**src/rtl/pga_gain_ctrl_if.sv**
```systemverilog
// -----------------------------------------------------------------------------
// pga_gain_ctrl_if
//   Handshake bundle between the automatic gain controller and the PGA serial
//   interface block.
//
//   code_o      : gain code presented to the PGA interface (controller drives)
//   set_o       : one-cycle write strobe (controller drives)
//   pga_ready_i : PGA interface idle (PGA interface drives)
//
//   master : gain controller side
//   slave  : PGA serial interface side
// -----------------------------------------------------------------------------
interface pga_gain_ctrl_if;
  logic [7:0] code_o;
  logic       set_o;
  logic       pga_ready_i;

  modport master (
    output code_o,
    output set_o,
    input  pga_ready_i
  );

  modport slave (
    input  code_o,
    input  set_o,
    output pga_ready_i
  );
endinterface

```
**src/rtl/pga_gain_ctrl.sv**
```systemverilog
// -----------------------------------------------------------------------------
// pga_gain_ctrl
//   Automatic gain controller in front of the PGA serial interface. It tracks
//   the peak absolute sample amplitude over a window of WINDOW valid samples.
//   It then steps the 8-bit gain code down (signal too loud) or up (signal too
//   quiet) and programs each new code through the code/set/ready handshake.
//   After reset INIT_CODE is programmed unconditionally.
//
// Ports
//   sck            : clock, all logic on the rising edge
//   rst_n          : asynchronous active-low reset
//   enable_i       : 1 = automatic adjustment enabled
//   sample_i       : signed two's-complement sample
//   sample_valid_i : sample_i valid this cycle
//   pga            : PGA handshake (code_o / set_o out, pga_ready_i in)
//   gain_o         : last code confirmed written to the PGA
//   gain_valid_o   : gain_o meaningful (at least one write completed)
//   busy_o         : a PGA write is in progress
// -----------------------------------------------------------------------------
module pga_gain_ctrl #(
  parameter int         SAMPLE_W  = 16,
  parameter int         WINDOW    = 256,
  parameter int         HIGH_TH   = 24576,
  parameter int         LOW_TH    = 8192,
  parameter logic [7:0] STEP      = 8'd1,
  parameter logic [7:0] CODE_MIN  = 8'h00,
  parameter logic [7:0] CODE_MAX  = 8'h8F,
  parameter logic [7:0] INIT_CODE = 8'h40
) (
  input  logic                       sck,
  input  logic                       rst_n,
  input  logic                       enable_i,
  input  logic signed [SAMPLE_W-1:0] sample_i,
  input  logic                       sample_valid_i,
  pga_gain_ctrl_if.master            pga,
  output logic [7:0]                 gain_o,
  output logic                       gain_valid_o,
  output logic                       busy_o
);

  typedef enum logic [2:0] {
    ST_ACCUM   = 3'd0,
    ST_DECIDE  = 3'd1,
    ST_ISSUE   = 3'd2,
    ST_WAIT_LO = 3'd3,
    ST_WAIT_HI = 3'd4
  } state_t;

  localparam int                  CNT_W     = $clog2(WINDOW);
  localparam logic [CNT_W-1:0]    CNT_LAST  = CNT_W'(WINDOW - 1);
  localparam logic [CNT_W-1:0]    CNT_ZERO  = CNT_W'(0);
  localparam logic [CNT_W-1:0]    CNT_ONE   = CNT_W'(1);
  localparam logic [SAMPLE_W-2:0] PEAK_ZERO = (SAMPLE_W-1)'(0);
  localparam logic [SAMPLE_W-1:0] HIGH_V    = SAMPLE_W'(HIGH_TH);
  localparam logic [SAMPLE_W-1:0] LOW_V     = SAMPLE_W'(LOW_TH);

  // Absolute value of a two's-complement sample, saturating the most
  // negative value (whose negation does not fit) to the largest magnitude.
  function automatic logic [SAMPLE_W-2:0] abs_sat(input logic [SAMPLE_W-1:0] s);
    logic [SAMPLE_W-1:0] neg;
    neg = ~s + {{(SAMPLE_W-1){1'b0}}, 1'b1};
    if (!s[SAMPLE_W-1]) begin
      abs_sat = s[SAMPLE_W-2:0];
    end else if (neg[SAMPLE_W-1]) begin
      abs_sat = {(SAMPLE_W-1){1'b1}};
    end else begin
      abs_sat = neg[SAMPLE_W-2:0];
    end
  endfunction

  state_t              r_state;
  logic [7:0]          r_code;
  logic                r_set;
  logic [7:0]          r_gain;
  logic                r_gain_valid;
  logic                r_busy;
  logic [SAMPLE_W-2:0] r_peak;
  logic [CNT_W-1:0]    r_cnt;

  logic [SAMPLE_W-2:0] w_mag;
  logic [SAMPLE_W-2:0] w_peak_next;
  logic [8:0]          w_dn;
  logic [8:0]          w_up;
  logic [7:0]          w_new_code;

  // Sample magnitude, running peak and the next gain code candidate.
  always_comb begin
    w_mag       = abs_sat(sample_i);
    w_peak_next = r_peak;
    w_new_code  = r_gain;
    // 9-bit arithmetic: bit 8 of w_dn flags an underflow, bit 8 of w_up an
    // overflow past 255, so both clamps remain correct for any STEP.
    w_dn        = {1'b0, r_gain} - {1'b0, STEP};
    w_up        = {1'b0, r_gain} + {1'b0, STEP};

    if (w_mag > r_peak) begin
      w_peak_next = w_mag;
    end else begin
      w_peak_next = r_peak;
    end

    if ({1'b0, r_peak} > HIGH_V) begin
      if (w_dn[8] || (w_dn[7:0] < CODE_MIN)) begin
        w_new_code = CODE_MIN;
      end else begin
        w_new_code = w_dn[7:0];
      end
    end else if ({1'b0, r_peak} < LOW_V) begin
      if (w_up > {1'b0, CODE_MAX}) begin
        w_new_code = CODE_MAX;
      end else begin
        w_new_code = w_up[7:0];
      end
    end else begin
      w_new_code = r_gain;
    end
  end

  // Control FSM: measure a window, decide, then run the PGA write handshake.
  always_ff @(posedge sck or negedge rst_n) begin
    if (!rst_n) begin
      r_state      <= ST_ISSUE;
      r_code       <= INIT_CODE;
      r_set        <= 1'b0;
      r_gain       <= INIT_CODE;
      r_gain_valid <= 1'b0;
      r_busy       <= 1'b1;
      r_peak       <= PEAK_ZERO;
      r_cnt        <= CNT_ZERO;
    end else begin
      // The strobe is only ever raised for the single cycle after ISSUE.
      r_set <= 1'b0;
      case (r_state)
        ST_ACCUM: begin
          if (sample_valid_i) begin
            r_peak <= w_peak_next;
            if (r_cnt == CNT_LAST) begin
              r_cnt   <= CNT_ZERO;
              r_state <= ST_DECIDE;
            end else begin
              r_cnt <= r_cnt + CNT_ONE;
            end
          end
        end
        ST_DECIDE: begin
          if (!enable_i || (w_new_code == r_gain)) begin
            r_peak  <= PEAK_ZERO;
            r_state <= ST_ACCUM;
          end else begin
            r_code  <= w_new_code;
            r_busy  <= 1'b1;
            r_state <= ST_ISSUE;
          end
        end
        ST_ISSUE: begin
          if (pga.pga_ready_i) begin
            r_set   <= 1'b1;
            r_state <= ST_WAIT_LO;
          end
        end
        ST_WAIT_LO: begin
          // Wait for the PGA interface to acknowledge by dropping ready.
          if (!pga.pga_ready_i) begin
            r_state <= ST_WAIT_HI;
          end
        end
        ST_WAIT_HI: begin
          if (pga.pga_ready_i) begin
            r_gain       <= r_code;
            r_gain_valid <= 1'b1;
            r_peak       <= PEAK_ZERO;
            r_cnt        <= CNT_ZERO;
            r_busy       <= 1'b0;
            r_state      <= ST_ACCUM;
          end
        end
        default: begin
          // Illegal encoding: recover by reprogramming the current code.
          r_peak  <= PEAK_ZERO;
          r_cnt   <= CNT_ZERO;
          r_busy  <= 1'b1;
          r_state <= ST_ISSUE;
        end
      endcase
    end
  end

  assign pga.code_o   = r_code;
  assign pga.set_o    = r_set;
  assign gain_o       = r_gain;
  assign gain_valid_o = r_gain_valid;
  assign busy_o       = r_busy;

endmodule

```
**src/flat_wrapper.sv**
```systemverilog
// flat-port wrapper written by rule: the top's interface ports become plain ports
module pga_gain_ctrl_flat 
#(
  parameter int         SAMPLE_W  = 16,
  parameter int         WINDOW    = 256,
  parameter int         HIGH_TH   = 24576,
  parameter int         LOW_TH    = 8192,
  parameter logic [7:0] STEP      = 8'd1,
  parameter logic [7:0] CODE_MIN  = 8'h00,
  parameter logic [7:0] CODE_MAX  = 8'h8F,
  parameter logic [7:0] INIT_CODE = 8'h40
)
  (sck, rst_n, enable_i, sample_i, sample_valid_i, gain_o, gain_valid_o, busy_o, pga_code_o, pga_set_o, pga_pga_ready_i);
  pga_gain_ctrl_if pga_i ();
  input  logic sck;
  input  logic rst_n;
  input  logic enable_i;
  input  logic signed [SAMPLE_W-1:0] sample_i;
  input  logic sample_valid_i;
  output logic [7:0] gain_o;
  output logic gain_valid_o;
  output logic busy_o;
  output wire logic [$bits(pga_i.code_o)-1:0] pga_code_o;
  output wire logic [$bits(pga_i.set_o)-1:0] pga_set_o;
  input wire logic [$bits(pga_i.pga_ready_i)-1:0] pga_pga_ready_i;
  assign pga_code_o = pga_i.code_o;
  assign pga_set_o = pga_i.set_o;
  assign pga_i.pga_ready_i = pga_pga_ready_i;
  pga_gain_ctrl #(.SAMPLE_W(SAMPLE_W), .WINDOW(WINDOW), .HIGH_TH(HIGH_TH), .LOW_TH(LOW_TH), .STEP(STEP), .CODE_MIN(CODE_MIN), .CODE_MAX(CODE_MAX), .INIT_CODE(INIT_CODE)) u_core (.sck(sck), .rst_n(rst_n), .enable_i(enable_i), .sample_i(sample_i), .sample_valid_i(sample_valid_i), .pga(pga_i), .gain_o(gain_o), .gain_valid_o(gain_valid_o), .busy_o(busy_o));
endmodule
```
**config.mk**
```make
export PLATFORM = ihp-sg13g2
export DESIGN_NAME = pga_gain_ctrl_flat
export DESIGN_NICKNAME = d
export VERILOG_FILES = /design/src/rtl/pga_gain_ctrl_if.sv /design/src/rtl/pga_gain_ctrl.sv /design/src/flat_wrapper.sv
export SDC_FILE = /design/constraint.sdc
export NUM_CORES = 1
export LEC_CHECK = 0
export BUFFER_PORTS_ARGS = -buffer_cell sg13g2_buf_4
export CAP_MARGIN = 15
export CORE_ASPECT_RATIO = 1.5
export CORE_UTILIZATION = 35
export DETAILED_ROUTE_END_ITERATION = 8
export GPL_TIMING_DRIVEN = 0
export SKIP_CTS_REPAIR_TIMING = 1
export SYNTH_ARGS = -nofsm -noshare
export SYNTH_HDL_FRONTEND = slang
export SYNTH_SLANG_ARGS = --single-unit
```
**constraint.sdc**
```tcl
create_clock -name sck -period 5.65 [get_ports sck]
set_input_delay 0.2825 -clock sck [delete_from_list [all_inputs] [get_ports sck]]
set_output_delay 0.2825 -clock sck [all_outputs]
set_load 0.01 [all_outputs]
```
[Yosys cells after proc, flatten, opt, wreduce, memory -nomap -nowiden]
Cells that the tools add are included.
Operators by class
  $add $sub $neg: 4
  equality and inequality tests: 14
  reduce and logical (&&, ||, !) cells: 12
  bitwise operators: 5
  $lt $le $gt $ge: 4
  mux-type cells: 27
Operators with widths (count)
  $mux W15: 6
  $pmux W15 S4: 1
  $mux W8: 7
  $pmux W8 S3: 1
  $add A16 B1 Y16 const B: 1
  $not A16 Y16: 1
  $gt A15 B15 Y1: 1
  $gt A15 B15 Y1 const B: 1
  $lt A15 B14 Y1 const B: 1
  $mux W3: 5
  $pmux W3 S5: 1
  $ne A2 B2 Y1 const B: 5
  $reduce_and A5 Y1: 2
  $add A8 B1 Y9 const B: 1
  $gt A9 B8 Y1 const B: 1
  $sub A8 B1 Y9 const B: 1
  $add A8 B1 Y8 const B: 1
  $eq A8 B8 Y1: 1
  $eq A8 B8 Y1 const B: 1
  $eq A3 B2 Y1 const B: 2
  $ne A2 B1 Y1 const B: 3
  $reduce_and A3 Y1: 2
  $reduce_or A3 Y1: 2
  $mux W1: 4
  other kinds (10): 14
Storage, ports and cells
  register bits: 45
  output and inout port bits: 19
  input port bits: 21
  logic and storage cells: 74

[Logic depth before layout (Yosys ltp)]
Gate-level depths: netlist of the first run.
  depth in word-level cells: 9
  gate-level depth with buffers: 15

[Worst setup path after synthesis of the first run]
Ideal clock, no wire load.
  kind: input -> register
  from: input port sample_i[3]
  to: register u_core.r_peak[12]
  required time: 5528 ps
  stages: 13
  arrival time: 1954 ps
  setup slack: 3575 ps
  setup time: 122 ps
  cell sequence: buf_4 > nor4_2 > buf_8 > nand4_1 > buf_4 > and3_1 > a21o_1 > a221oi_1 > and4_1 > nor2b_2 > a221oi_1 > nor2_2 > mux2_1
Between the ends
  longest elaborated chain between the ends: 7
  elaborated cells on any way between the ends: 10
  classes of those cells: 1 x add/sub; 1 x order compare; 1 x eq/ne; 5 x mux; 1 x bitwise; 1 x reduce/logical
Ends and longest elaborated chain
  start: declaration: line flat_wrapper.sv:18  | input logic signed [SAMPLE_W-1:0] sample_i;
  $not A16 Y16: line pga_gain_ctrl.sv:61  | neg = ~s + {{(SAMPLE_W-1){1'b0}}, 1'b1};
  $add A16 B1 Y16: line pga_gain_ctrl.sv:61
  $mux W15: line pga_gain_ctrl.sv:64  | end else if (neg[SAMPLE_W-1]) begin
  $mux W15 *: line pga_gain_ctrl.sv:62  | if (!s[SAMPLE_W-1]) begin
  $gt A15 B15 Y1 / $mux W15 (equally long branches): line pga_gain_ctrl.sv:96  | if (w_mag > r_peak) begin
  $ne A2 B1 Y1 (no line) / $mux W15 (equally long branches)
  $reduce_and A5 Y1 (no line) / $pmux W15 S4 (equally long branches)
  end signal: assignment: line pga_gain_ctrl.sv:136  | r_peak <= w_peak_next;
  end: declaration: line pga_gain_ctrl.sv:77  | logic [SAMPLE_W-2:0] r_peak;
Every way passes the cells marked *; elsewhere a longest branch is shown, timed or not. The select of a mux whose other input is x is not followed.
A chain may end at the register's enable or synchronous reset.

[Final worst setup path of the first run]
  from: input port sample_i[2]
  to: register u_core.r_peak[7]
The elaborated chain is that of the path after synthesis.

==> results of run 1 <==
## final cells by class
class / count / area (µm²) / share of cell area (%)
Clock inverter: 3 / 16.33 / 0.2081
Timing Repair Buffer: 63 / 667.7 / 8.509
Inverter: 28 / 152.4 / 1.942
Sequential cell: 45 / 2205 / 28.09
Clock buffer: 9 / 212.3 / 2.705
Buffer: 49 / 520.7 / 6.636
Multi-Input combinational cell: 404 / 4073 / 51.91
## where the power goes
group	switching [mW]	internal [mW]
Clock	0.0814	0.119
Combinational	0.278	0.232
Sequential	0.0535	0.574
Total	0.413	0.925
## worst max-delay path, stage by stage
cell and delay, ns:
buf_4 0.07, nor4_2 0.21, buf_8 0.13, buf_1 0.16, nand4_1 0.19, buf_4 0.14, and3_1 0.09, a21o_1 0.12
a221oi_1 0.29, and4_1 0.24, nor2b_2 0.13, a221oi_1 0.12, nor2_2 0.17, buf_8 0.12, buf_1 0.20, o21ai_1 0.09
## state kept, by name (all words and copies together), names as in the netlist
register and cells:
u_core.r_peak 15, u_core.gain_o 8, u_core.pga.code_o 8, u_core.r_cnt 8, u_core.r_state 3, u_core.busy_o 1
u_core.gain_valid_o 1, u_core.pga.set_o 1
## metal layers
metal	track usage [%]	vias to the layer above	part of all wire, %
Metal5	0	-	0
Metal4	0.2170	0	6.4
Metal3	8.947	159	39
Metal2	18.99	1881	55
Metal1	-	2031	-
## cell families after synthesis
| kind of cell | count (synthesis) |
|---|---|
| AOI/OAI and AO/OA | 132 |
| and+or+nand+nor | 246 |
| muxes | 14 |
| xor gates and xnor gates | 12 |
| buffers and inverters | 77 |
| DFF | 45 |
## synth_stat cells
cell type  number  area (µm²)
nor2_1         33       239.5
nand3_1        23       208.7
or3_1           6       76.20
nor2_2          1       10.89
nor2b_2         1       12.70
inv_1          28       152.4
a221oi_1       14       203.2
a22oi_1        12       130.2
buf_4           6       87.09
buf_2           4       36.29
xnor2_1         5       72.58
or2_1          16       145.2
nor3_1         26       235.9
mux2_1         14       254.0
buf_8           7       165.1
and3_1         11       139.7
xor2_1          7       101.6
and4_1          4       58.06
a21o_1         16       203.2
o21ai_1        59       535.2
nand2_1        49       355.6
nor4_1          8       87.09
nand2b_1       11       99.79
nand3b_1       12       152.4
nor4_2          3       65.32
nor2b_1        17       154.2
a21oi_1        31       281.2
dfrbpq_1       45        2204
buf_1          32       232.2
and2_1         12       108.9
nand4_1        13       141.5
## worst max-delay path by stage
stage | end | slack (ns)
3_3_place_gp | u_core.r_peak[7]$_DFFE_PN0P_ | 3.19
5_1_grt | u_core.r_peak[9]$_DFFE_PN0P_ | 2.76
4_1_cts | u_core.r_peak[7]$_DFFE_PN0P_ | 2.96
3_5_place_dp | u_core.r_peak[7]$_DFFE_PN0P_ | 2.78
6_report | u_core.r_peak[7]$_DFFE_PN0P_ | 2.96
2_1_floorplan | u_core.r_peak[12]$_DFFE_PN0P_ | 3.57
## through the flow
step,power [mW],hold WS (ns)
after global placement,1.108,0.2818
after floorplan,0.9620,0.2721
after CTS,1.343,0.2968
after global routing,1.422,0.3204
final,1.339,0.2967
after detailed placement,1.141,0.2889
==> flow_summary.toml, run 1 <==
[placed_design]
gp_congestion = 0.4814
dp_hpwl_mm = 12.47
place_ws_ns = 2.778
port_buffers = 29
dp.cells = 589
dpl_cell_area_um2 = 7619

[power]
leakagePower_nw = 763.4
irDropWorstVdd_v = 0.001542
p_per_area_nw_per_um2 = 170.6

[clock_network]
worstSkewPairLatency_ns = 0.17
clock-sinks = 45
cts_buffers = 9
cts_root_buf = "buf_8"
clk_pin_slew_ns = 0.03
cts_htree_levels = 3
cts_tree = "done"
clk_path_buf_depth = 2

[logic_synthesis]
synth-seq-area-share_pct = 31.72
synth-xor-area-share_pct = 2.506
syn-cell-area_um2 = 6951
synth.area.mux_share_pct = 3.655
syn-num-nets = 547
yosys_register_bits = 45
synth-compound-area-share_pct = 19.47
synthSimpleGateAreaFrac_pct = 32.97
syn_inst = 526
synth_comb_area_leader = "simple AND/OR/NAND/NOR gates"
synth_area_per_cell_um2 = 13.21
ys_warn_count = 1
synth_cell_type_count = 31

[routing]
drc = 0
drtIter0Drc = 316
wl_mm = 15.23
dr_wl_metal3_mm = 5.947
metal2_length_mm = 8.309
wl_metal4_um = 976
routedWlPerCell_um = 25.35
via_count = 4071
viasPerCell = 6.774
drtAntennaViolNets = 0
first_pass_iters = 5

[critical_path]
regToRegStartpoint = "u_core.gain_o[0]$_DFFE_PN0P_"
end_kind = "register"
worstSetupStartpoint = "sample_i[2]"
cp-start-kind = "primary input"
timing.rr.end = "u_core.r_peak[7]$_DFFE_PN0P_"
worst_ep_required_time_ns = 5.70
crit_type = "primary input to register"
worst_ep_arrival_time_ns = 2.74
cp_max_fo = 8
ff2ff_setup_slack_ns = 3.28
reg2reg_depth = 14

[global_route]
grt_pass1_vias = 3929
grt_max_degree = 9
grt_antenna_before_repair = 0
grt_pass1_wl_mm = 24.50
gr-total-overflow = 0
grt_use_total_pct = 6.768

[cells_and_area]
n_antenna_cell = 0
fin_util_pct = 40.21
instances_no_fill = 601
mostFrequentLayoutCell = "buf_1"
layout-drive-gt1-share_pct = 9.983
final_cell_mix = "66 x buf_1, 59 x o21ai_1, 49 x nand2_1, 45 x dfrbpq_1, 35 x buf_4"
fin_area_um2 = 7847
fin_nets = 621
synthToLayoutAreaGrowth_pct = 12.89
nFillCells = 1261

[sta]
finalSetupViolCount = 0
tns_ns = 0
finalHoldViolCount = 0
tightest_slew_ns = 0.2938
finalCritPeriodShare_pct = 47.62
period_minus_slack_ns = 2.690
finClkSkew_ns = 0.002530
maxSlewViolCount = 0
slew-limit-headroom_pct = 88.28
rsz0062_at_grt = "no"
drv_fanout = 0
setup_ws_ns = 2.960
max_freq_mhz = 371.7

[floorplan]
io_pins = 40
placementRows = 45
die_w_um = 150.1
nWellTaps = 0
core_um2 = 19510
initial_core_util_pct = 35.62
die_area_um2 = 31150
fp.dieH_um = 207.6

[job]
cap_violations = 0

[hold_path]
hold_path.class = "register to register"
min-delay-start = "u_core.pga.code_o[6]$_DFFE_PN1P_"
hold_path_depth = 2
hold_path_end = "u_core.gain_o[6]$_DFFE_PN1P_"

[outcome]
status = "complete, no violations"
Note: power is estimated with default switching activity, not from simulation.
==> run 2: changes to the inputs <==
==> constraint.sdc (replaced) <==
create_clock -name sck -period 2.6 [get_ports sck]
set_input_delay 0.13 -clock sck [delete_from_list [all_inputs] [get_ports sck]]
set_output_delay 0.13 -clock sck [all_outputs]
set_load 0.01 [all_outputs]
==> flow_summary.toml, run 2 (synthesis gave the netlist of run 1 again) <==
[sta]
period_minus_slack_ns = 2.401
max_freq_mhz = 416.4
finClkSkew_ns = 0.002191
finalSetupViolCount = 0
tightest_slew_ns = 0.2919
setup_ws_ns = 0.1987
finalCritPeriodShare_pct = 92.36
finalHoldViolCount = 0
maxSlewViolCount = 0
slew-limit-headroom_pct = 88.36
drv_fanout = 0
rsz0062_at_grt = "no"

[clock_network]
clk_pin_slew_ns = 0.03
worstSkewPairLatency_ns = 0.17
cts_tree = "done"
clock-sinks = 45
cts_htree_levels = 3
clk_path_buf_depth = 2
cts_root_buf = "buf_8"
cts_buffers = 9

[global_route]
grt_use_total_pct = 6.768
grt_antenna_before_repair = 0
grt_pass1_vias = 3929
grt_max_degree = 9
grt_pass1_wl_mm = 24.50
gr-total-overflow = 0

[placed_design]
dp.cells = 589
place_ws_ns = -0.1199
dp_hpwl_mm = 12.47
gp_congestion = 0.4814
port_buffers = 29

[power]
leakagePower_nw = 762.0
p_per_area_nw_per_um2 = 369.6
irDropWorstVdd_v = 0.003346

[floorplan]
nWellTaps = 0
die_area_um2 = 31150
placementRows = 45
die_w_um = 150.1
fp.dieH_um = 207.6
io_pins = 40
initial_core_util_pct = 35.62
core_um2 = 19510

[routing]
first_pass_iters = 5
drtAntennaViolNets = 0
wl_mm = 15.26
viasPerCell = 6.820
via_count = 4126
drtIter0Drc = 310
routedWlPerCell_um = 25.22
drc = 0

[critical_path]
worst_ep_arrival_time_ns = 2.45
end_kind = "register"
cp_top_family = "simple AND/OR/NAND/NOR gates"
worst-path-buf-inv = 7
ff2ff_setup_slack_ns = 0.29
crit_path_top_delay_cell = "a221oi_1"
crit_type = "primary input to register"
cp_max_fo = 8
cpPeakStageDelay_ns = 0.23
worst_ep_required_time_ns = 2.65
regToRegStartpoint = "u_core.gain_o[0]$_DFFE_PN0P_"
reg2reg_depth = 14
crit_top_cell = "buf_4"
timing.rr.end = "u_core.r_peak[7]$_DFFE_PN0P_"
endpoint = "u_core.r_peak[13]$_DFFE_PN0P_"
worstSetupStartpoint = "sample_i[2]"
cp-start-kind = "primary input"
cp.depth = 17
crit_chain = "buf_4 -> nor4_2 -> buf_8 -> buf_1 -> nand4_1 -> buf_4 -> and3_1 -> a21o_1 -> a221oi_1 -> and4_1 -> nor2b_2 -> a221oi_1 -> buf_4 -> buf_8 -> buf_1 -> nand2b_1 -> o21ai_1"

[cells_and_area]
nFillCells = 1259
final_cell_mix = "68 x buf_1, 59 x o21ai_1, 49 x nand2_1, 45 x dfrbpq_1, 35 x buf_4"
ff_latch_area_um2 = 2205
n_antenna_cell = 0
instances_no_fill = 605
mostFrequentLayoutCell = "buf_1"
synthToLayoutAreaGrowth_pct = 13.36
fin_util_pct = 40.38
top_register = "u_core.r_peak"
multiInputGateArea_um2 = 4073
fin_nets = 625
largest_reg_flops = 15
layout-drive-gt1-share_pct = 10.25

[job]
cap_violations = 0

[outcome]
status = "complete, no violations"

[hold_path]
hold_path.class = "primary input to register"
==> run 2: cell types whose count changed in the layout (fill, tap and decap cells not counted) <==
cell   previous run  this run
buf_1            66        68
buf_2             4         6
==> run 2: metal layers <==
layer	share of wire (%)	vias up	GRT usage, %	wire length [µm]
Metal3	39	170	8.947	5963
Metal4	6.2	0	0.2170	950
Metal1	-	2039	-	-
Metal2	55	1917	18.99	8343
Metal5	0	-	0	0
==> run 2: per-stage QoR <==
stage               total power [mW]  hold WS [ns]  TNS (ns)  area, µm²
detailed placement             2.479        0.2889   -0.9920       7619
global route                   3.095        0.2015         0       7880
CTS                            2.919        0.1868         0       7847
finish                         2.913        0.1966         0       7880
floorplan                      2.090        0.2270         0       6951
global placement               2.407        0.2818         0       7372
==> run 2: layout make-up <==
class / count / share of cell area (%)
plain buffers: 49 / 6.608
multi-input cells: 404 / 51.69
flip-flops and latches: 45 / 27.98
clock buffers: 9 / 2.694
repair buffers: 67 / 8.888
clock inverters: 3 / 0.2072
inverters: 28 / 1.934
==> run 2: worst min-delay path by stage <==
stage / startpoint / end / slack (ns) / cells past startpoint
5_1_grt: sample_valid_i / u_core.r_cnt[0]$_DFFE_PN0P_ / 0.20 / 3
6_report: sample_valid_i / u_core.r_cnt[0]$_DFFE_PN0P_ / 0.20 / 3
4_1_cts: sample_valid_i / u_core.r_cnt[0]$_DFFE_PN0P_ / 0.19 / 3
2_1_floorplan: rst_n / u_core.busy_o$_DFFE_PN1P_ / 0.23 / 0
3_3_place_gp: u_core.pga.code_o[6]$_DFFE_PN1P_ / u_core.gain_o[6]$_DFFE_PN1P_ / 0.28 / 2
3_5_place_dp: u_core.pga.code_o[6]$_DFFE_PN1P_ / u_core.gain_o[6]$_DFFE_PN1P_ / 0.29 / 2
==> run 2: worst reg2reg max path, stage delays in order (launching register included) <==
cell and delay [ns]:
dfrbpq_1 0.18, buf_1 0.10, buf_1 0.15, nor2_1 0.11
nand4_1 0.24, nor3_1 0.29, nor3_1 0.12, o21ai_1 0.13
nand4_1 0.13, buf_1 0.19, nand4_1 0.12, nor2_2 0.10
buf_8 0.11, buf_2 0.12, o21ai_1 0.10
==> run 2: power by group <==
part	internal (mW)	switching [mW]	total (mW)
registers	1.25	0.116	1.36
clock network	0.258	0.177	0.435
logic	0.509	0.604	1.11
total	2.01	0.897	2.91
==> run 3: changes to the inputs <==
--- a/config.mk
+++ b/config.mk
@@ -5,12 +5,14 @@
 export SDC_FILE = /design/constraint.sdc
 export NUM_CORES = 1
 export LEC_CHECK = 0
-export BUFFER_PORTS_ARGS = -buffer_cell sg13g2_buf_4
+export ABC_CLOCK_PERIOD_IN_PS = 2600
 export CAP_MARGIN = 15
 export CORE_ASPECT_RATIO = 1.5
 export CORE_UTILIZATION = 35
 export DETAILED_ROUTE_END_ITERATION = 8
+export DONT_BUFFER_PORTS = 1
 export GPL_TIMING_DRIVEN = 0
+export REMOVE_ABC_BUFFERS = 1
 export SKIP_CTS_REPAIR_TIMING = 1
 export SYNTH_ARGS = -nofsm -noshare
 export SYNTH_HDL_FRONTEND = slang
==> flow_summary.toml, run 3 (synthesis gave the netlist of run 1 again) <==
[sta]
whs_ns = 0.02035
finalSetupViolCount = 0
maxSlewViolCount = 0
period_minus_slack_ns = 2.456
max_freq_mhz = 407.1
slew-limit-headroom_pct = 83.10
finalHoldViolCount = 0
rsz0062_at_grt = "no"
finClkSkew_ns = 0.003475
drv_fanout = 0
setup_ws_ns = 0.1435
tightest_slew_ns = 0.4237
finalCritPeriodShare_pct = 94.48

[critical_path]
worstSetupStartpoint = "sample_i[8]"
cp.depth = 11
timing.rr.end = "u_core.r_peak[12]$_DFFE_PN0P_"
cp_max_fo = 10
endpoint = "u_core.r_peak[12]$_DFFE_PN0P_"
cpPeakStageDelay_ns = 0.46
end_kind = "register"
crit_top_cell = "a221oi_1"
worst_ep_arrival_time_ns = 2.51
cp_top_family = "simple AND/OR/NAND/NOR gates"
worst_ep_required_time_ns = 2.65
regToRegStartpoint = "u_core.gain_o[2]$_DFFE_PN0P_"
ff2ff_setup_slack_ns = 0.28
worst-path-buf-inv = 1
reg2reg_depth = 13
crit_path_top_delay_cell = "nand4_1"
crit_type = "primary input to register"
crit_chain = "nor4_2 -> nand4_1 -> and3_1 -> a21o_1 -> a221oi_1 -> and4_1 -> nor2b_2 -> a221oi_1 -> nor2_2 -> buf_1 -> mux2_1"
cp-start-kind = "primary input"

[cells_and_area]
mostFrequentLayoutCell = "o21ai_1"
layout-drive-gt1-share_pct = 3.065
n_antenna_cell = 0
final_cell_mix = "59 x o21ai_1, 49 x nand2_1, 45 x dfrbpq_1, 33 x nor2_1, 32 x buf_1"
fin_nets = 542
top_register = "u_core.r_peak"
largest_reg_flops = 15
synthToLayoutAreaGrowth_pct = -0.6265

[floorplan]
nWellTaps = 0
die_w_um = 150.1
io_pins = 40
placementRows = 45
initial_core_util_pct = 35.62
die_area_um2 = 31150
fp.dieH_um = 207.6
core_um2 = 19510

[hold_path]
hold_path.class = "primary input to register"
hold_path_depth = 1

[routing]
drc = 0
wl_mm = 13.94
via_count = 3717
first_pass_iters = 5
viasPerCell = 7.121
drtIter0Drc = 235
dr_wl_metal3_mm = 6.150
wl_metal4_um = 654
metal2_length_mm = 7.138
routedWlPerCell_um = 26.71
drtAntennaViolNets = 0

[clock_network]
clk_path_buf_depth = 2
clk_pin_slew_ns = 0.03
cts_tree = "done"
cts_htree_levels = 3
clock-sinks = 45
cts_buffers = 9
worstSkewPairLatency_ns = 0.17
cts_root_buf = "buf_8"

[global_route]
grt_use_metal4_pct = 0.1157
gr-total-overflow = 0
grt_pass1_vias = 3515
grt_pass1_wl_mm = 22.16
top_usage_layer = "Metal2"
use_metal3_pct = 9.498
grt_max_degree = 46
grt_antenna_before_repair = 0
grt_use_total_pct = 6.052
grtUsagemetal2_pct = 15.17

[placed_design]
dp_hpwl_mm = 10.63
port_buffers = 0
gp_congestion = 0.4951
place_ws_ns = 0.04124

[power]
p_per_area_nw_per_um2 = 391.0
irDropWorstVdd_v = 0.003926
leakagePower_nw = 810.2

[outcome]
status = "complete, no violations"

[job]
cap_violations = 0
==> run 3: changes by cell type in the layout (fill, tap and decap cells not counted) <==
cell,before,now
nor3_1,26,25
buf_8,16,9
buf_1,68,32
nor3_2,0,1
buf_2,6,1
buf_4,35,0
==> run 3: final cells by class <==
class                           count  area (µm²)
Fill cell                        1293       12610
Sequential cell                    45        2205
Inverter                           28       152.4
Clock inverter                      3       16.33
Clock buffer                        9       212.3
Multi-Input combinational cell    404        4081
Timing Repair Buffer               33       241.3
==> run 3: worst min-delay path by stage <==
stage / from / endpoint
after floorplan: pga_pga_ready_i / u_core.r_state[2]$_DFFE_PN0P_
after global placement: pga_pga_ready_i / u_core.r_state[2]$_DFFE_PN0P_
after detailed placement: pga_pga_ready_i / u_core.r_state[2]$_DFFE_PN0P_
after CTS: pga_pga_ready_i / u_core.r_state[2]$_DFFE_PN0P_
after global routing: pga_pga_ready_i / u_core.r_state[2]$_DFFE_PN0P_
final: pga_pga_ready_i / u_core.r_state[2]$_DFFE_PN0P_
==> run 3: report_power, final <==
group / switching, mW / total, mW / internal (mW)
clock: 0.179 / 0.437 / 0.258
sequential: 0.163 / 1.41 / 1.25
combinational: 0.488 / 0.851 / 0.363
total: 0.829 / 2.70 / 1.87
==> run 3: per-layer routing <==
metal	vias to the layer above	share of wire (%)
Metal1	1876	-
Metal2	1695	51
Metal3	146	44
Metal4	0	4.7
Metal5	-	0
==> run 3: metrics by stage <==
stage / area, µm² / power (mW) / util (%) / instances / TNS (ns)
floorplan: 6430 / 2.000 / - / 477 / 0
global placement: 6430 / 2.196 / 32.95 / 477 / -5.179
detailed placement: 6662 / 2.262 / 34.14 / 509 / 0
CTS: 6891 / 2.706 / 35.31 / 521 / 0
global route: 6907 / 2.855 / 35.40 / 522 / 0
finish: 6907 / 2.701 / 35.40 / 522 / 0
